==> config.mk <==
export PLATFORM = ihp-sg13g2
export DESIGN_NAME = normalizer_pipe
export DESIGN_NICKNAME = d
export VERILOG_FILES = /design/src/rtl/normalizer_pipe.sv
export SDC_FILE = /design/constraint.sdc
export NUM_CORES = 1
export LEC_CHECK = 0
export ABC_AREA = 1
export ABC_CLOCK_PERIOD_IN_PS = 2800
export BUFFER_PORTS_ARGS = -buffer_cell sg13g2_buf_2
export CORE_MARGIN = 22
export CORE_UTILIZATION = 45
export DETAILED_ROUTE_END_ITERATION = 8
export GPL_ROUTABILITY_DRIVEN = 0
export GPL_TIMING_DRIVEN = 0
export PLACE_DENSITY = 0.63
export SLEW_MARGIN = 20
export SYNTH_ARGS = -nofsm -noshare
export SYNTH_HDL_FRONTEND = slang
export SYNTH_SLANG_ARGS = --single-unit
==> constraint.sdc <==
create_clock -name clk -period 2.8 [get_ports clk]
set_clock_uncertainty 0.2 [all_clocks]
set_input_delay 0 -clock clk [delete_from_list [all_inputs] [get_ports clk]]
set_output_delay 0 -clock clk [all_outputs]
set_load 0.005 [all_outputs]
==> src/rtl/normalizer_pipe.sv <==
// normalizer_pipe
// Two-stage pipelined significand normaliser. It finds the leading one of an
// unsigned significand and shifts it so that the leading one lands at bit
// NORM_POS. The exponent is adjusted to match, and the block reports sticky,
// zero, underflow and overflow. Valid/ready handshakes are used on both sides.
//
// Ports:
//   clk       rising-edge clock
//   rst       asynchronous active-high reset
//   in_valid  input beat valid
//   in_ready  block can accept an input beat this cycle
//   sig       unnormalised significand  [WIDTH-1:0]
//   ex_a      biased exponent of sig     [EXP_W-1:0]
//   out_valid result valid
//   out_ready downstream accepts the result
//   sig_norm  normalised significand     [WIDTH-1:0]
//   ex_norm   adjusted exponent          [EXP_W-1:0]
//   sticky    OR of the bits lost on a right shift
//   zero      input significand was zero
//   uflow     left shift was limited by the exponent (denormal result)
//   oflow     exponent exceeded its maximum
module normalizer_pipe #(
   parameter int WIDTH    = 32,
   parameter int EXP_W    = 8,
   parameter int NORM_POS = 23
) (
   input  logic             clk,
   input  logic             rst,
   input  logic             in_valid,
   output logic             in_ready,
   input  logic [WIDTH-1:0] sig,
   input  logic [EXP_W-1:0] ex_a,
   output logic             out_valid,
   input  logic             out_ready,
   output logic [WIDTH-1:0] sig_norm,
   output logic [EXP_W-1:0] ex_norm,
   output logic             sticky,
   output logic             zero,
   output logic             uflow,
   output logic             oflow
);

   localparam int PW = (WIDTH > 1) ? $clog2(WIDTH) : 1;
   // Exponent/shift arithmetic width: wide enough for either operand plus a
   // carry, so sums and differences never wrap.
   localparam int AW = ((EXP_W > PW) ? EXP_W : PW) + 2;

   // ---------------------------------------------------------------
   // Handshake
   // ---------------------------------------------------------------
   logic s1_valid;
   logic s2_valid;
   logic s1_adv;
   logic s2_adv;

   assign s2_adv    = !s2_valid || out_ready;
   assign s1_adv    = !s1_valid || s2_adv;
   assign in_ready  = s1_adv;
   assign out_valid = s2_valid;

   // ---------------------------------------------------------------
   // Stage 1: leading-one detection
   // ---------------------------------------------------------------
   logic [PW-1:0] lead_pos;

   // The highest set bit wins because later iterations overwrite earlier ones.
   always_comb begin
      lead_pos = '0;
      for (int i = 0; i < WIDTH; i++) begin
         if (sig[i]) begin
            lead_pos = PW'(i);
         end
      end
   end

   logic [WIDTH-1:0] s1_sig;
   logic [EXP_W-1:0] s1_ex;
   logic [PW-1:0]    s1_pos;
   logic             s1_zero;

   always_ff @(posedge clk or posedge rst) begin
      if (rst) begin
         s1_valid <= 1'b0;
         s1_sig   <= '0;
         s1_ex    <= '0;
         s1_pos   <= '0;
         s1_zero  <= 1'b0;
      end else if (s1_adv) begin
         // An empty or drained S1 either takes the new beat or goes idle.
         s1_valid <= in_valid;
         if (in_valid) begin
            s1_sig  <= sig;
            s1_ex   <= ex_a;
            s1_pos  <= lead_pos;
            s1_zero <= (sig == '0);
         end
      end
   end

   // ---------------------------------------------------------------
   // Stage 2: shift and exponent adjust
   // ---------------------------------------------------------------
   logic [AW-1:0] ex_ext;
   logic [AW-1:0] pos_ext;
   logic [AW-1:0] norm_ext;
   logic [AW-1:0] r_amt;
   logic [AW-1:0] l_amt;
   logic [AW-1:0] ex_sum;

   assign ex_ext   = AW'(s1_ex);
   assign pos_ext  = AW'(s1_pos);
   assign norm_ext = AW'(NORM_POS);
   assign r_amt    = pos_ext - norm_ext;
   assign l_amt    = norm_ext - pos_ext;
   assign ex_sum   = ex_ext + r_amt;

   logic [WIDTH-1:0] n_sig;
   logic [EXP_W-1:0] n_ex;
   logic             n_sticky;
   logic             n_zero;
   logic             n_uflow;
   logic             n_oflow;

   always_comb begin
      n_sig    = s1_sig;
      n_ex     = s1_ex;
      n_sticky = 1'b0;
      n_zero   = 1'b0;
      n_uflow  = 1'b0;
      n_oflow  = 1'b0;
      if (s1_zero) begin
         n_sig  = '0;
         n_ex   = '0;
         n_zero = 1'b1;
      end else if (pos_ext > norm_ext) begin
         // Any bit above EXP_W in the sum means the exponent saturated.
         if (ex_sum[AW-1:EXP_W] != '0) begin
            n_sig   = '0;
            n_ex    = '1;
            n_oflow = 1'b1;
         end else begin
            n_sig    = s1_sig >> r_amt;
            n_sticky = |(s1_sig & ~({WIDTH{1'b1}} << r_amt));
            n_ex     = ex_sum[EXP_W-1:0];
         end
      end else if (pos_ext < norm_ext) begin
         if (l_amt <= ex_ext) begin
            n_sig = s1_sig << l_amt;
            n_ex  = s1_ex - l_amt[EXP_W-1:0];
         end else begin
            // Exponent cannot go below zero: shift only as far as it allows.
            n_sig   = s1_sig << s1_ex;
            n_ex    = '0;
            n_uflow = 1'b1;
         end
      end
   end

   always_ff @(posedge clk or posedge rst) begin
      if (rst) begin
         s2_valid <= 1'b0;
         sig_norm <= '0;
         ex_norm  <= '0;
         sticky   <= 1'b0;
         zero     <= 1'b0;
         uflow    <= 1'b0;
         oflow    <= 1'b0;
      end else if (s2_adv) begin
         s2_valid <= s1_valid;
         // Outputs hold their last value while idle or stalled.
         if (s1_valid) begin
            sig_norm <= n_sig;
            ex_norm  <= n_ex;
            sticky   <= n_sticky;
            zero     <= n_zero;
            uflow    <= n_uflow;
            oflow    <= n_oflow;
         end
      end
   end

endmodule

# Word level (Yosys, flattened, before mapping)
# Cells that the tools add are included.
op_classes:
  add_sub_neg: 4
  order_cmp: 3
  n_shift: 4
  mux: 52
  bitwise: 2
  reduce_logical: 9
op_table:
  columns: ["op", "count"]
  rows:
  - ["$mux 32", 5]
  - ["$mux 5", 30]
  - ["$mux 8", 5]
  - ["$and 32x32->32", 1]
  - ["$logic_not 32->1", 1]
  - ["$not 32->32", 1]
  - ["$reduce_or 32->1", 1]
  - ["$shl 32x10->32", 1]
  - ["$shl 32x10->32 const A", 1]
  - ["$shl 32x8->32", 1]
  - ["$shr 32x10->32", 1]
  - ["$mux 1", 12]
  - ["$add 9x6->10", 1]
  - ["$le 10x8->1", 1]
  - ["$sub 8x8->8", 1]
  - ["$sub 5x5->6 const A", 1]
  - ["$sub 5x5->6 const B", 1]
  - ["$gt 5x5->1 const B", 1]
  - ["$lt 5x5->1 const B", 1]
  - ["$reduce_and 2->1", 2]
  - ["$logic_not 1->1", 2]
  - ["$logic_or 1x1->1", 2]
  - ["$reduce_bool 2->1", 1]
word_totals:
  register_bits: 92
  in_bits: 44
  elab_cells: 86

# Logic depth before layout (Yosys ltp)
# Gate-level depths: netlist of the first run.
depth:
  word_depth: 31
  mapped_depth: 25
  mapped_depth_nobuf: 23

# Worst setup path after synthesis of the first run
# OpenSTA, ideal clock, no wires.
synth_timing:
  kind: "register to register"
  from: "register s1_pos[0]"
  to: "register sig_norm[22]"
  arrival_time_ns: 1.612
  setup_slack_ns: 0.866
  stages_incl_launch_ff: 23
  n_path_buf: 6
  period_less_slack_ns: 1.934
  path_cell_list: "dfrbpq_1 > buf_8 > nor2_2 > nand2_2 > nand3_1 > nand2_1 > nand2_2 > nand3_1 > buf_4 > nand2_2 > buf_8 > nand2_1 > o21ai_1 > buf_2 > buf_8 > buf_4 > nand3_1 > nand3_1 > nand3_1 > nand3_1 > nand3_1 > nand2_1 > a21oi_1"
synth_between:
  elab_chain_len: 6
  elab_cells_between_ends: 14
  cone_classes: "add/sub: 3; order compare: 3; shift: 2; mux: 5; reduce/logical: 1"
synth_lines:
  columns: ["element", "line_no", "rtl"]
  rows:
  - ["start: declaration", "78", "logic [PW-1:0] s1_pos;"]
  - ["start signal: assignment", "94", "s1_pos <= lead_pos;"]
  - ["$sub 5x5->6, on equally long branches", "113, 114", null]
  - ["$add 9x6->10 (tied with other cells)", "115", "assign ex_sum = ex_ext + r_amt;"]
  - ["$reduce_bool 2->1 / $mux 32 (equally long branches)", "137, 147", null]
  - ["$mux 32, on equally long branches", "137, 146", null]
  - ["$mux 32 (*)", "135", "end else if (pos_ext > norm_ext) begin"]
  - ["$mux 32 (*)", "131", "if (s1_zero) begin"]
  - ["end signal: assignment", "172", "sig_norm <= n_sig;"]
  - ["end: declaration", "35", "output logic [WIDTH-1:0] sig_norm,"]
# Every way passes the cells marked *; elsewhere a longest branch is shown, timed or not.
# A chain may end at the register's enable or synchronous reset.

# Worst setup path after layout of the first run
layout_timing:
  from: "register s1_pos[0]"
  to: "register sig_norm[8]"
# Same word-level chain as after synthesis.

==> results.ini, run 1 <==
[routing]
ant_nets=0
drtPass1Iterations=5
dr_total_vias=10543
drt_iter0_markers=900
remaining_drc_errors=0
vias_per_cell=6.46
wl_um=49000
wl_per_cell_um=30.0

[timing]
relSlewSlack=0.859
setup_viol=0
worst_pin_slew_ps=352
fin_crit_sh=0.947
fin_ws_ps=148
hold_viol=0
fin_crit_ps=2650
fmax_ghz=0.377
drv_slew=0
drv_fanout=1

[placed_design]
place_ws_ps=-176
numPortBuffers=89
place_hpwl_um=40500
place_area_sq_mm=0.0167

[clock_network]
tritoncts=built
cts_buffers=17
ctsHtreeMaxLevel=4
cts_sinks=92
cts_root_buf=buf_8
path_clk_slew_ps=30
clkLatencyLatePin_ps=300
clockBufferDepth=2

[floorplanning]
core_area_sq_mm=0.0333
initial_core_util=0.457
taps=0
die-area_sq_mm=0.0519
num_io_pins=90
die_w_um=228
dieHeight_um=228
rows=48

[global_route]
overflow=0
grt_pass1_wl_um=73200
antenna_found_initial=0
grt_max_degree=17
grt_pass1_vias=10362
grt_usage=0.126

[setup_path]
crit_type=flip-flop to flip-flop
critPathSlowestCell=nand3_1
cp-start-kind=flip-flop
end_kind=flip-flop
max_stage_delay_ps=210
critical_path.max_fanout=8
crit_required_ps=2780
critPathArrivalTime_ps=2630
path_cells=buf_8 > nor2_2 > nand2_2 > nand3_1 > nand2_1 > nand2_2 > nand3_1 > buf_4 > nand2_2 > buf_8 > nand2_2 > nand2_2 > buf_8 > buf_4 > buf_8 > buf_4 > nand2_2 > nand3_1 > nand3_1 > nand3_1 > nand3_1 > a21o_1 > a21oi_1

[finish]
postLayoutCellArea_sq_mm=0.0186
final_common_cell=nand2_1
fillers=2078
drive_gt1_frac=0.140
layout_common_cells=nand2_1 (279), nand3_1 (235), nor2_1 (160)
syn_to_final_growth_pct=22.3
nNetsFinal=1673
n_antenna_cell=0

[yosys]
yosysWarnings=1
synth_top_cell_area_share=0.297
synth_area_per_cell_sq_um=11.2
yosysUniqueCellTypes=30
synthesis.area_sq_mm=0.0152
synth_area_leaders=dfrbpq_1 (30%), nand3_1 (14%), nand2_1 (13%)
synth_top_area_cell=dfrbpq_1
ys_seq_elements=92
synthCells=1355
seq_area_frac_synth=0.297
syn-num-nets=1399

[power]
ir_drop_mv=12.4
power_per_cell_area_mw_per_mm2=308
power_leakage_nw=995

[status]
outcome=complete, but fails checks
violations=fanout limit

[worst_hold_path]
worstHoldPathType=input port to flip-flop

[run]
maxCapViolCount=0

-- kinds of logic (layout without fill, tap and decap cells) --
group,Yosys count,count (layout),share of synthesized area
and+or+nand+nor,759,759,0.406
AOI/OAI and AO/OA,259,259,0.171
buffers and inverters,231,507,0.112
DFF,92,92,0.297
xor gates and xnor gates,7,7,0.00669
muxes,7,7,0.00836
-- stage by stage --
step	utilization	hold WS [ps]	std cells	setup TNS, ps	power, mW
global placement	0.481	-24.0	1444	0	4.22
detailed placement	0.503	-20.3	1542	-2440	4.31
floorplan	-	-120	1355	0	3.53
CTS	0.553	11.6	1617	0	5.67
global route	0.559	19.7	1631	-3.76	6.03
finish	0.559	51.2	1631	0	5.72
-- registers in the layout (all words and copies together) (netlist names) --
signal     count
s1_zero        1
zero           1
out_valid      1
sig_norm      32
s1_pos         5
ex_norm        8
uflow          1
oflow          1
s1_sig        32
s1_ex          8
sticky         1
s1_valid       1
-- metal layers --
metal,vias to the layer above,global-route usage,routed length [um]
Metal3,551,0.218,23400
Metal4,35,0.0127,3940
Metal2,4886,0.281,21300
Metal1,5071,-,-
Metal5,-,0.000470,326
-- worst paths after layout --
check / slack (ps) / cells after the start / startpoint / to
setup / recovery: 150 / 23 / s1_pos[0] / sig_norm[8]
hold / removal: 50 / 4 / ex_a[5] / s1_ex[5]
setup reg to reg: 150 / 23 / s1_pos[0] / sig_norm[8]
hold reg to reg: 90 / 2 / sig_norm[0] / sig_norm[0]
max in group asynchronous: 1190 / 7 / rst / sig_norm[31]
min in group asynchronous: 340 / 4 / rst / sig_norm[14]
-- Yosys cell counts --
| cell type | number |
|---|---|
| a21oi_2 | 22 |
| dfrbpq_1 | 92 |
| xor2_1 | 2 |
| a221oi_1 | 2 |
| a21o_1 | 18 |
| nor4_1 | 3 |
| nand4_1 | 7 |
| a22oi_1 | 27 |
| xnor2_1 | 5 |
| and3_1 | 1 |
| nor2b_1 | 5 |
| buf_2 | 17 |
| mux2_1 | 7 |
| nand2_2 | 22 |
| nand3_1 | 235 |
| a21oi_1 | 86 |
| nor3_1 | 11 |
| o21ai_1 | 104 |
| buf_4 | 7 |
| inv_2 | 7 |
| inv_4 | 1 |
| nand2_1 | 281 |
| nand2b_1 | 18 |
| buf_8 | 11 |
| nand3b_1 | 4 |
| and2_1 | 3 |
| buf_1 | 54 |
| nor2_1 | 162 |
| inv_1 | 134 |
| nor2_2 | 7 |
-- power by group --
group / switching, mW / internal, mW
registers: 0.125 / 2.21
clock network: 0.425 / 0.860
logic: 1.29 / 0.810
-- cell type report --
cell class / instances / area (sq um) / area share
Buffer: 89 / 907 / 0.0488
Inverter: 142 / 804 / 0.0433
Timing Repair Buffer: 255 / 2580 / 0.139
Clock buffer: 17 / 749 / 0.0403
Multi-Input combinational cell: 1032 / 9010 / 0.485
Clock inverter: 4 / 21.8 / 0.00117
Sequential cell: 92 / 4510 / 0.243
-- worst max-delay path, delay by kind of cell (launching register included) --
| kind | cells | cell delay (ps) |
|---|---|---|
| compound gates | 2 | 260 |
| buf+inv | 7 | 690 |
| flops | 1 | 180 |
| simple gates | 14 | 1210 |
-- what timing repair did --
item,in CTS,in global routing
hold buffers,52,0
endpoints found under the hold margin,54,0
resized for setup,11,27
setup buffers,2,14
pin swaps,2,9
endpoints found under the setup margin,31,33
No activity file was read; power rests on OpenSTA's default activity.
==> inputs of run 2 (changes only) <==
--- a/config.mk
+++ b/config.mk
@@ -9,11 +9,11 @@
 export ABC_CLOCK_PERIOD_IN_PS = 2800
 export BUFFER_PORTS_ARGS = -buffer_cell sg13g2_buf_2
 export CORE_MARGIN = 22
-export CORE_UTILIZATION = 45
+export CORE_UTILIZATION = 35
 export DETAILED_ROUTE_END_ITERATION = 8
 export GPL_ROUTABILITY_DRIVEN = 0
 export GPL_TIMING_DRIVEN = 0
-export PLACE_DENSITY = 0.63
+export PLACE_DENSITY = 0.52
 export SLEW_MARGIN = 20
 export SYNTH_ARGS = -nofsm -noshare
 export SYNTH_HDL_FRONTEND = slang
==> results.ini, run 2 (same netlist as run 1, synthesis figures left out) <==
[placed_design]
dp.cells=1544  ; +0.13%
place_hpwl_um=43300  ; +6.9%
place_ws_ps=-348  ; -172 ps
numPortBuffers=89  ; unchanged
place_area_sq_mm=0.0167  ; about the same

[setup_path]
cp-start-kind=flip-flop
crit_required_ps=2770  ; about the same
end_kind=flip-flop
reg2reg_depth=19  ; -17%
r2r_slack_ps=170  ; +20 ps
crit_type=flip-flop to flip-flop
critPathArrivalTime_ps=2610  ; -20 ps
critPathSlowestCell=nor2_1
crit_top_cell=nand3_1
reg2reg_to=sig_norm[19]
path_cells=buf_8 > nand2_2 > buf_1 > inv_1 > o21ai_1 > inv_2 > buf_2 > buf_1 > buf_1 > buf_1 > nor2_1 > nand3_1 > nand3_1 > nand3_1 > nand3_1 > nand3_1 > nand2_1 > nand2_1 > a22oi_1
max_stage_delay_ps=190  ; -20 ps
rr_startpoint=s1_pos[4]
critical_path.max_fanout=8  ; unchanged

[routing]
metal3WireLength_um=25200  ; +7.5%
wl_per_cell_um=31.8  ; +6.0%
vias_per_cell=6.34  ; -1.9%
dr_total_vias=10405  ; -1.3%
remaining_drc_errors=0  ; unchanged
drt_iter0_markers=814  ; -9.6%
wl_metal2_um=23300  ; +9.3%
metal4_length_um=3650  ; -7.3%
wl_um=52200  ; +6.6%
ant_nets=0  ; unchanged
drtPass1Iterations=4  ; -1

[timing]
fmax_ghz=0.380  ; +0.80%
fin_crit_ps=2630  ; -21.1 ps
worst_pin_slew_ps=373  ; +21.1 ps
setup_viol=0  ; unchanged
hold_viol=0  ; unchanged
drv_fanout=1  ; unchanged
fin_ws_ps=169  ; +21.1 ps
drv_slew=0  ; unchanged
relSlewSlack=0.851  ; -0.00840
fin_crit_sh=0.940  ; -0.00755
setup_total_negative_slack_ps=0  ; unchanged

[clock_network]
tritoncts=built
cts_buffers=17  ; unchanged
clockBufferDepth=2  ; unchanged
clkLatencyLatePin_ps=310  ; about the same
cts_sinks=92  ; unchanged
path_clk_slew_ps=30  ; about the same
ctsHtreeMaxLevel=4  ; unchanged
cts_root_buf=buf_8

[power]
p_int_mw=3.88  ; +0.17%
power_per_cell_area_mw_per_mm2=308  ; +0.19%
ir_drop_mv=8.46  ; -32%
comb_power_share=0.369  ; about the same
p_clk_frac=0.226  ; about the same
sw_frac_of_total=0.326  ; +0.00423
power.switching_mw=1.88  ; +2.1%
p_seq_frac=0.406  ; -0.002
power_leakage_nw=1560  ; +57%

[floorplanning]
taps=0  ; unchanged
num_io_pins=90  ; unchanged
die_w_um=252  ; +11%
initial_core_util=0.358  ; -0.0986
rows=54  ; +13%
die-area_sq_mm=0.0637  ; +23%
dieHeight_um=252  ; +11%
core_area_sq_mm=0.0424  ; +28%

[finish]
final_common_cell=nand2_1
drive_gt1_frac=0.149  ; +0.00899
nNetsFinal=1682  ; +0.54%
layout_common_cells=nand2_1 (279), nand3_1 (235), nor2_1 (153)
finalNonFillerCells=1640  ; +0.55%
postLayoutCellArea_sq_mm=0.0187  ; +0.62%
largestRegisters=s1_sig x32, sig_norm x32
n_antenna_cell=0  ; unchanged
syn_to_final_growth_pct=23.0

[status]
violations=fanout limit
outcome=complete, but fails checks

[global_route]
antenna_found_initial=0  ; unchanged
grt_max_degree=17  ; unchanged
grt_pass1_wl_um=76600  ; +4.6%
grt_usage=0.107  ; -0.0189
grt_pass1_vias=10371  ; +0.087%
overflow=0  ; unchanged

[worst_hold_path]
worstHoldPathType=input port to async pin

[run]
maxCapViolCount=0  ; unchanged

-- run 2: changes by cell type in the layout (fill, tap and decap cells not counted), moves of 3 or more --
cell and delta:
nor2_1 -7, inv_2 +3, buf_2 +4, inv_1 -3, nor2_2 +7, buf_1 +5
-- run 2: stage by stage --
stage               utilization  hold WS (ps)  power (mW)
finish                    0.441          26.5        5.77
global route              0.441          11.4        6.09
CTS                       0.434          2.22        5.73
detailed placement        0.394         -19.6        4.35
global placement          0.377         -23.1        4.27
floorplan                     -          -120        3.53
-- run 2: metal layers --
metal / GRT usage / up-vias / part of all wire
Metal1: - / 5085 / -
Metal2: 0.244 / 4843 / 0.45
Metal3: 0.184 / 455 / 0.48
Metal4: 0.00692 / 22 / 0.070
Metal5: 0.000429 / - / 0.0018
-- run 2: worst max-delay path, delay by kind of cell, from the launching register on --
family | cells | cell delay (ps)
compound gates | 2 | 190
buf+inv | 8 | 930
flops | 1 | 180
simple gates | 9 | 990
-- run 2: power groups by stage --
stage	registers (mW)	clock network (mW)	logic (mW)
4_1_cts	2.34	1.32	2.07
3_3_place_gp	2.36	0	1.91
3_5_place_dp	2.35	0	2.00
5_1_grt	2.37	1.37	2.35
6_report	2.34	1.30	2.13
2_1_floorplan	2.33	0	1.20
-- run 2: layout make-up --
cell class,instances,area [sq um]
plain buffers,88,900
clock buffers,17,749
clock inverters,4,21.8
fillers,2800,23700
inverters,142,809
multi-input cells,1032,9030
flip-flops and latches,92,4510
repair buffers,265,2670
-- run 2: worst max path at each step --
stage / from / to / slack [ps]
6_report: s1_pos[4] / sig_norm[19] / 170
5_1_grt: s1_ex[1] / sig_norm[10] / -20
4_1_cts: s1_pos[2] / sig_norm[13] / 0.5
3_5_place_dp: s1_pos[1] / sig_norm[13] / -350
3_3_place_gp: rst / ex_norm[5] / -20
2_1_floorplan: rst / ex_norm[0] / 800
-- run 2: repair_timing --
item | CTS | global route
hold buffers | 52 | 0
hold endpoints to repair | 49 | 0
pin swaps | 4 | 15
gates resized for setup | 14 | 37
setup buffers | 3 | 21
endpoints found under the setup margin | 32 | 33
cloned | 0 | 0
==> inputs of run 3 (changes only) <==
--- a/config.mk
+++ b/config.mk
@@ -6,13 +6,12 @@
 export NUM_CORES = 1
 export LEC_CHECK = 0
 export ABC_AREA = 1
-export ABC_CLOCK_PERIOD_IN_PS = 2800
+export ABC_CLOCK_PERIOD_IN_PS = 2900
 export BUFFER_PORTS_ARGS = -buffer_cell sg13g2_buf_2
 export CORE_MARGIN = 22
 export CORE_UTILIZATION = 35
 export DETAILED_ROUTE_END_ITERATION = 8
 export GPL_ROUTABILITY_DRIVEN = 0
-export GPL_TIMING_DRIVEN = 0
 export PLACE_DENSITY = 0.52
 export SLEW_MARGIN = 20
 export SYNTH_ARGS = -nofsm -noshare
==> constraint.sdc (replaced) <==
create_clock -name clk -period 2.9 [get_ports clk]
set_clock_uncertainty 0.2 [all_clocks]
set_input_delay 0.58 -clock clk [delete_from_list [all_inputs] [get_ports clk]]
set_output_delay 0.58 -clock clk [all_outputs]
set_load 0.005 [all_outputs]
==> results.ini, run 3 (same netlist as run 1, synthesis figures left out) <==
[global_route]
grt_pass1_vias=9671  ; -6.7%
grt_max_degree=17  ; unchanged
overflow=0  ; unchanged
grt_usage=0.0899  ; -0.0172
grt_pass1_wl_um=65800  ; -14%
antenna_found_initial=0  ; unchanged

[finish]
drive_gt1_frac=0.120  ; -0.0285
nNetsFinal=1563  ; -7.1%
final_common_cell=nand2_1
syn_to_final_growth_pct=11.6
n_antenna_cell=0  ; unchanged
fillers=2904  ; +3.7%
postLayoutCellArea_sq_mm=0.0170  ; -9.3%
largestRegisters=s1_sig x32, sig_norm x32
layout_common_cells=nand2_1 (280), nand3_1 (235), nor2_1 (162)

[clock_network]
postCtsHoldBufs=0  ; -100%
path_clk_slew_ps=30  ; about the same
clkLatencyLatePin_ps=310  ; about the same
clockBufferDepth=2  ; unchanged
tritoncts=built
ctsHtreeMaxLevel=4  ; unchanged
cts_buffers=17  ; unchanged
cts_sinks=92  ; unchanged
cts_root_buf=buf_8

[setup_path]
crit_required_ps=2860  ; +90 ps
critPathSlowestCell=dfrbpq_1
crit_top_cell=nand2_2
end_kind=flip-flop
cp.depth=19  ; unchanged
cp-start-kind=flip-flop
crit_type=flip-flop to flip-flop
critPathArrivalTime_ps=2540  ; -70 ps
max_stage_delay_ps=240  ; +50 ps
critical_path.max_fanout=8  ; unchanged
cp_num_buf_inv=4  ; -4
path_cells=nand2_2 > nand2_1 > a21oi_1 > nand2_2 > nand3_1 > nand2_2 > buf_1 > nand2_2 > nand2_2 > buf_2 > nand2_1 > nand3_1 > nand2_1 > inv_1 > nand2_1 > inv_1 > nand3_1 > a21o_1 > a22oi_1
reg2reg_depth=19  ; unchanged
cpLargestDelayFamily=simple AND/OR/NAND/NOR gates

[power]
ir_drop_mv=12.8  ; +51%
p_int_mw=3.62  ; -6.9%
p_seq_frac=0.426  ; +0.020
power_leakage_nw=1630  ; +4.8%
p_clk_frac=0.237  ; +0.011
sw_frac_of_total=0.317  ; -0.00951
power_per_cell_area_mw_per_mm2=312  ; +1.2%
power.switching_mw=1.68  ; -11%
comb_power_share=0.337  ; -0.032

[floorplanning]
rows=54  ; unchanged
core_area_sq_mm=0.0424  ; unchanged
die-area_sq_mm=0.0637  ; unchanged
taps=0  ; unchanged
num_io_pins=90  ; unchanged
dieHeight_um=252  ; unchanged
die_w_um=252  ; unchanged
initial_core_util=0.358  ; unchanged

[routing]
dr_total_vias=9514  ; -8.6%
remaining_drc_errors=0  ; unchanged
ant_nets=0  ; unchanged
wl_per_cell_um=28.5  ; -11%
drt_iter0_markers=478  ; -41%
drtPass1Iterations=5  ; +1
vias_per_cell=6.26  ; -1.4%
wl_um=43300  ; -17%

[run]
maxCapViolCount=0  ; unchanged

[timing]
drv_fanout=1  ; unchanged
relSlewSlack=0.864  ; +0.0131
fin_crit_ps=2570  ; -57.7 ps
fmax_ghz=0.389  ; +2.2%
hold_viol=0  ; unchanged
drv_slew=0  ; unchanged
fin_crit_sh=0.887  ; -0.0523
setup_viol=0  ; unchanged
worst_pin_slew_ps=341  ; -32.8 ps
setup_total_negative_slack_ps=0  ; unchanged
rsz0062_at_grt=no

[status]
outcome=complete, but fails checks
violations=fanout limit

[worst_hold_path]
whs_path_depth=2
worstHoldPathType=flip-flop to flip-flop

[placed_design]
numPortBuffers=89  ; unchanged
place_area_sq_mm=0.0161  ; -3.6%
place_hpwl_um=36700  ; -15%

run 3: cell types whose count changed in the layout (fill, tap and decap cells not counted), sizes merged:
cell / previous run / this run
dlygate4sd3: 52 / 0
buf: 318 / 251
run 3: what timing repair did:
item / 4_1_cts / 5_1_grt
setup endpoints to repair: 0 / 31
setup buffers: 0 / 6
resized for setup: 0 / 3
run 3: path summary, 6_finish.rpt:
check	startpoint	endpoint	slack [ps]
max in group asynchronous	rst	s1_sig[14]	1460
min in group asynchronous	rst	sig_norm[4]	480
worst min register to register	s1_sig[29]	s1_sig[29]	90
worst min-delay path	s1_sig[29]	s1_sig[29]	90
worst max register to register	s1_pos[4]	sig_norm[2]	330
worst max-delay path	s1_pos[4]	sig_norm[2]	330
run 3: area by class of cell:
cell class / count / area (sq um) / area share
multi-input combinational: 1032 / 9000 / 0.530
timing repair buffer: 234 / 1900 / 0.112
inverter: 142 / 791 / 0.0466
clock inverter: 4 / 21.8 / 0.00128
sequential: 92 / 4510 / 0.266
clock buffer: 17 / 749 / 0.0442
run 3: power by group through the flow:
stage	clock (mW)	sequential [mW]	combinational (mW)
after detailed placement	0	2.28	1.78
after global routing	1.34	2.29	2.01
after floorplan	0	2.25	1.16
final	1.25	2.26	1.78
after global placement	0	2.28	1.78
after CTS	1.29	2.26	1.79
run 3: worst min-delay path: stages (launching register included):
cell and delay (ps):
dfrbpq_1 170, nand2_1 40, o21ai_1 40
run 3: layer usage:
metal	vias up	global-route usage	wire length [um]
Metal4	9	0.00210	1730
Metal1	4852	-	-
Metal5	-	0	83
Metal3	225	0.158	21300
Metal2	4428	0.204	20100
run 3: per-stage QoR:
| step | util | hold WS, ps | setup slack, ps | std cells | power, mW |
|---|---|---|---|---|---|
| CTS | 0.398 | 90.8 | 144 | 1515 | 5.34 |
| detailed placement | 0.380 | 82.9 | 169 | 1494 | 4.05 |
| finish | 0.400 | 87.4 | 326 | 1521 | 5.29 |
| global route | 0.400 | 103 | 11.6 | 1521 | 5.63 |
| global placement | 0.380 | 81.3 | 219 | 1494 | 4.06 |
| floorplan | - | 67.9 | 324 | 1355 | 3.41 |
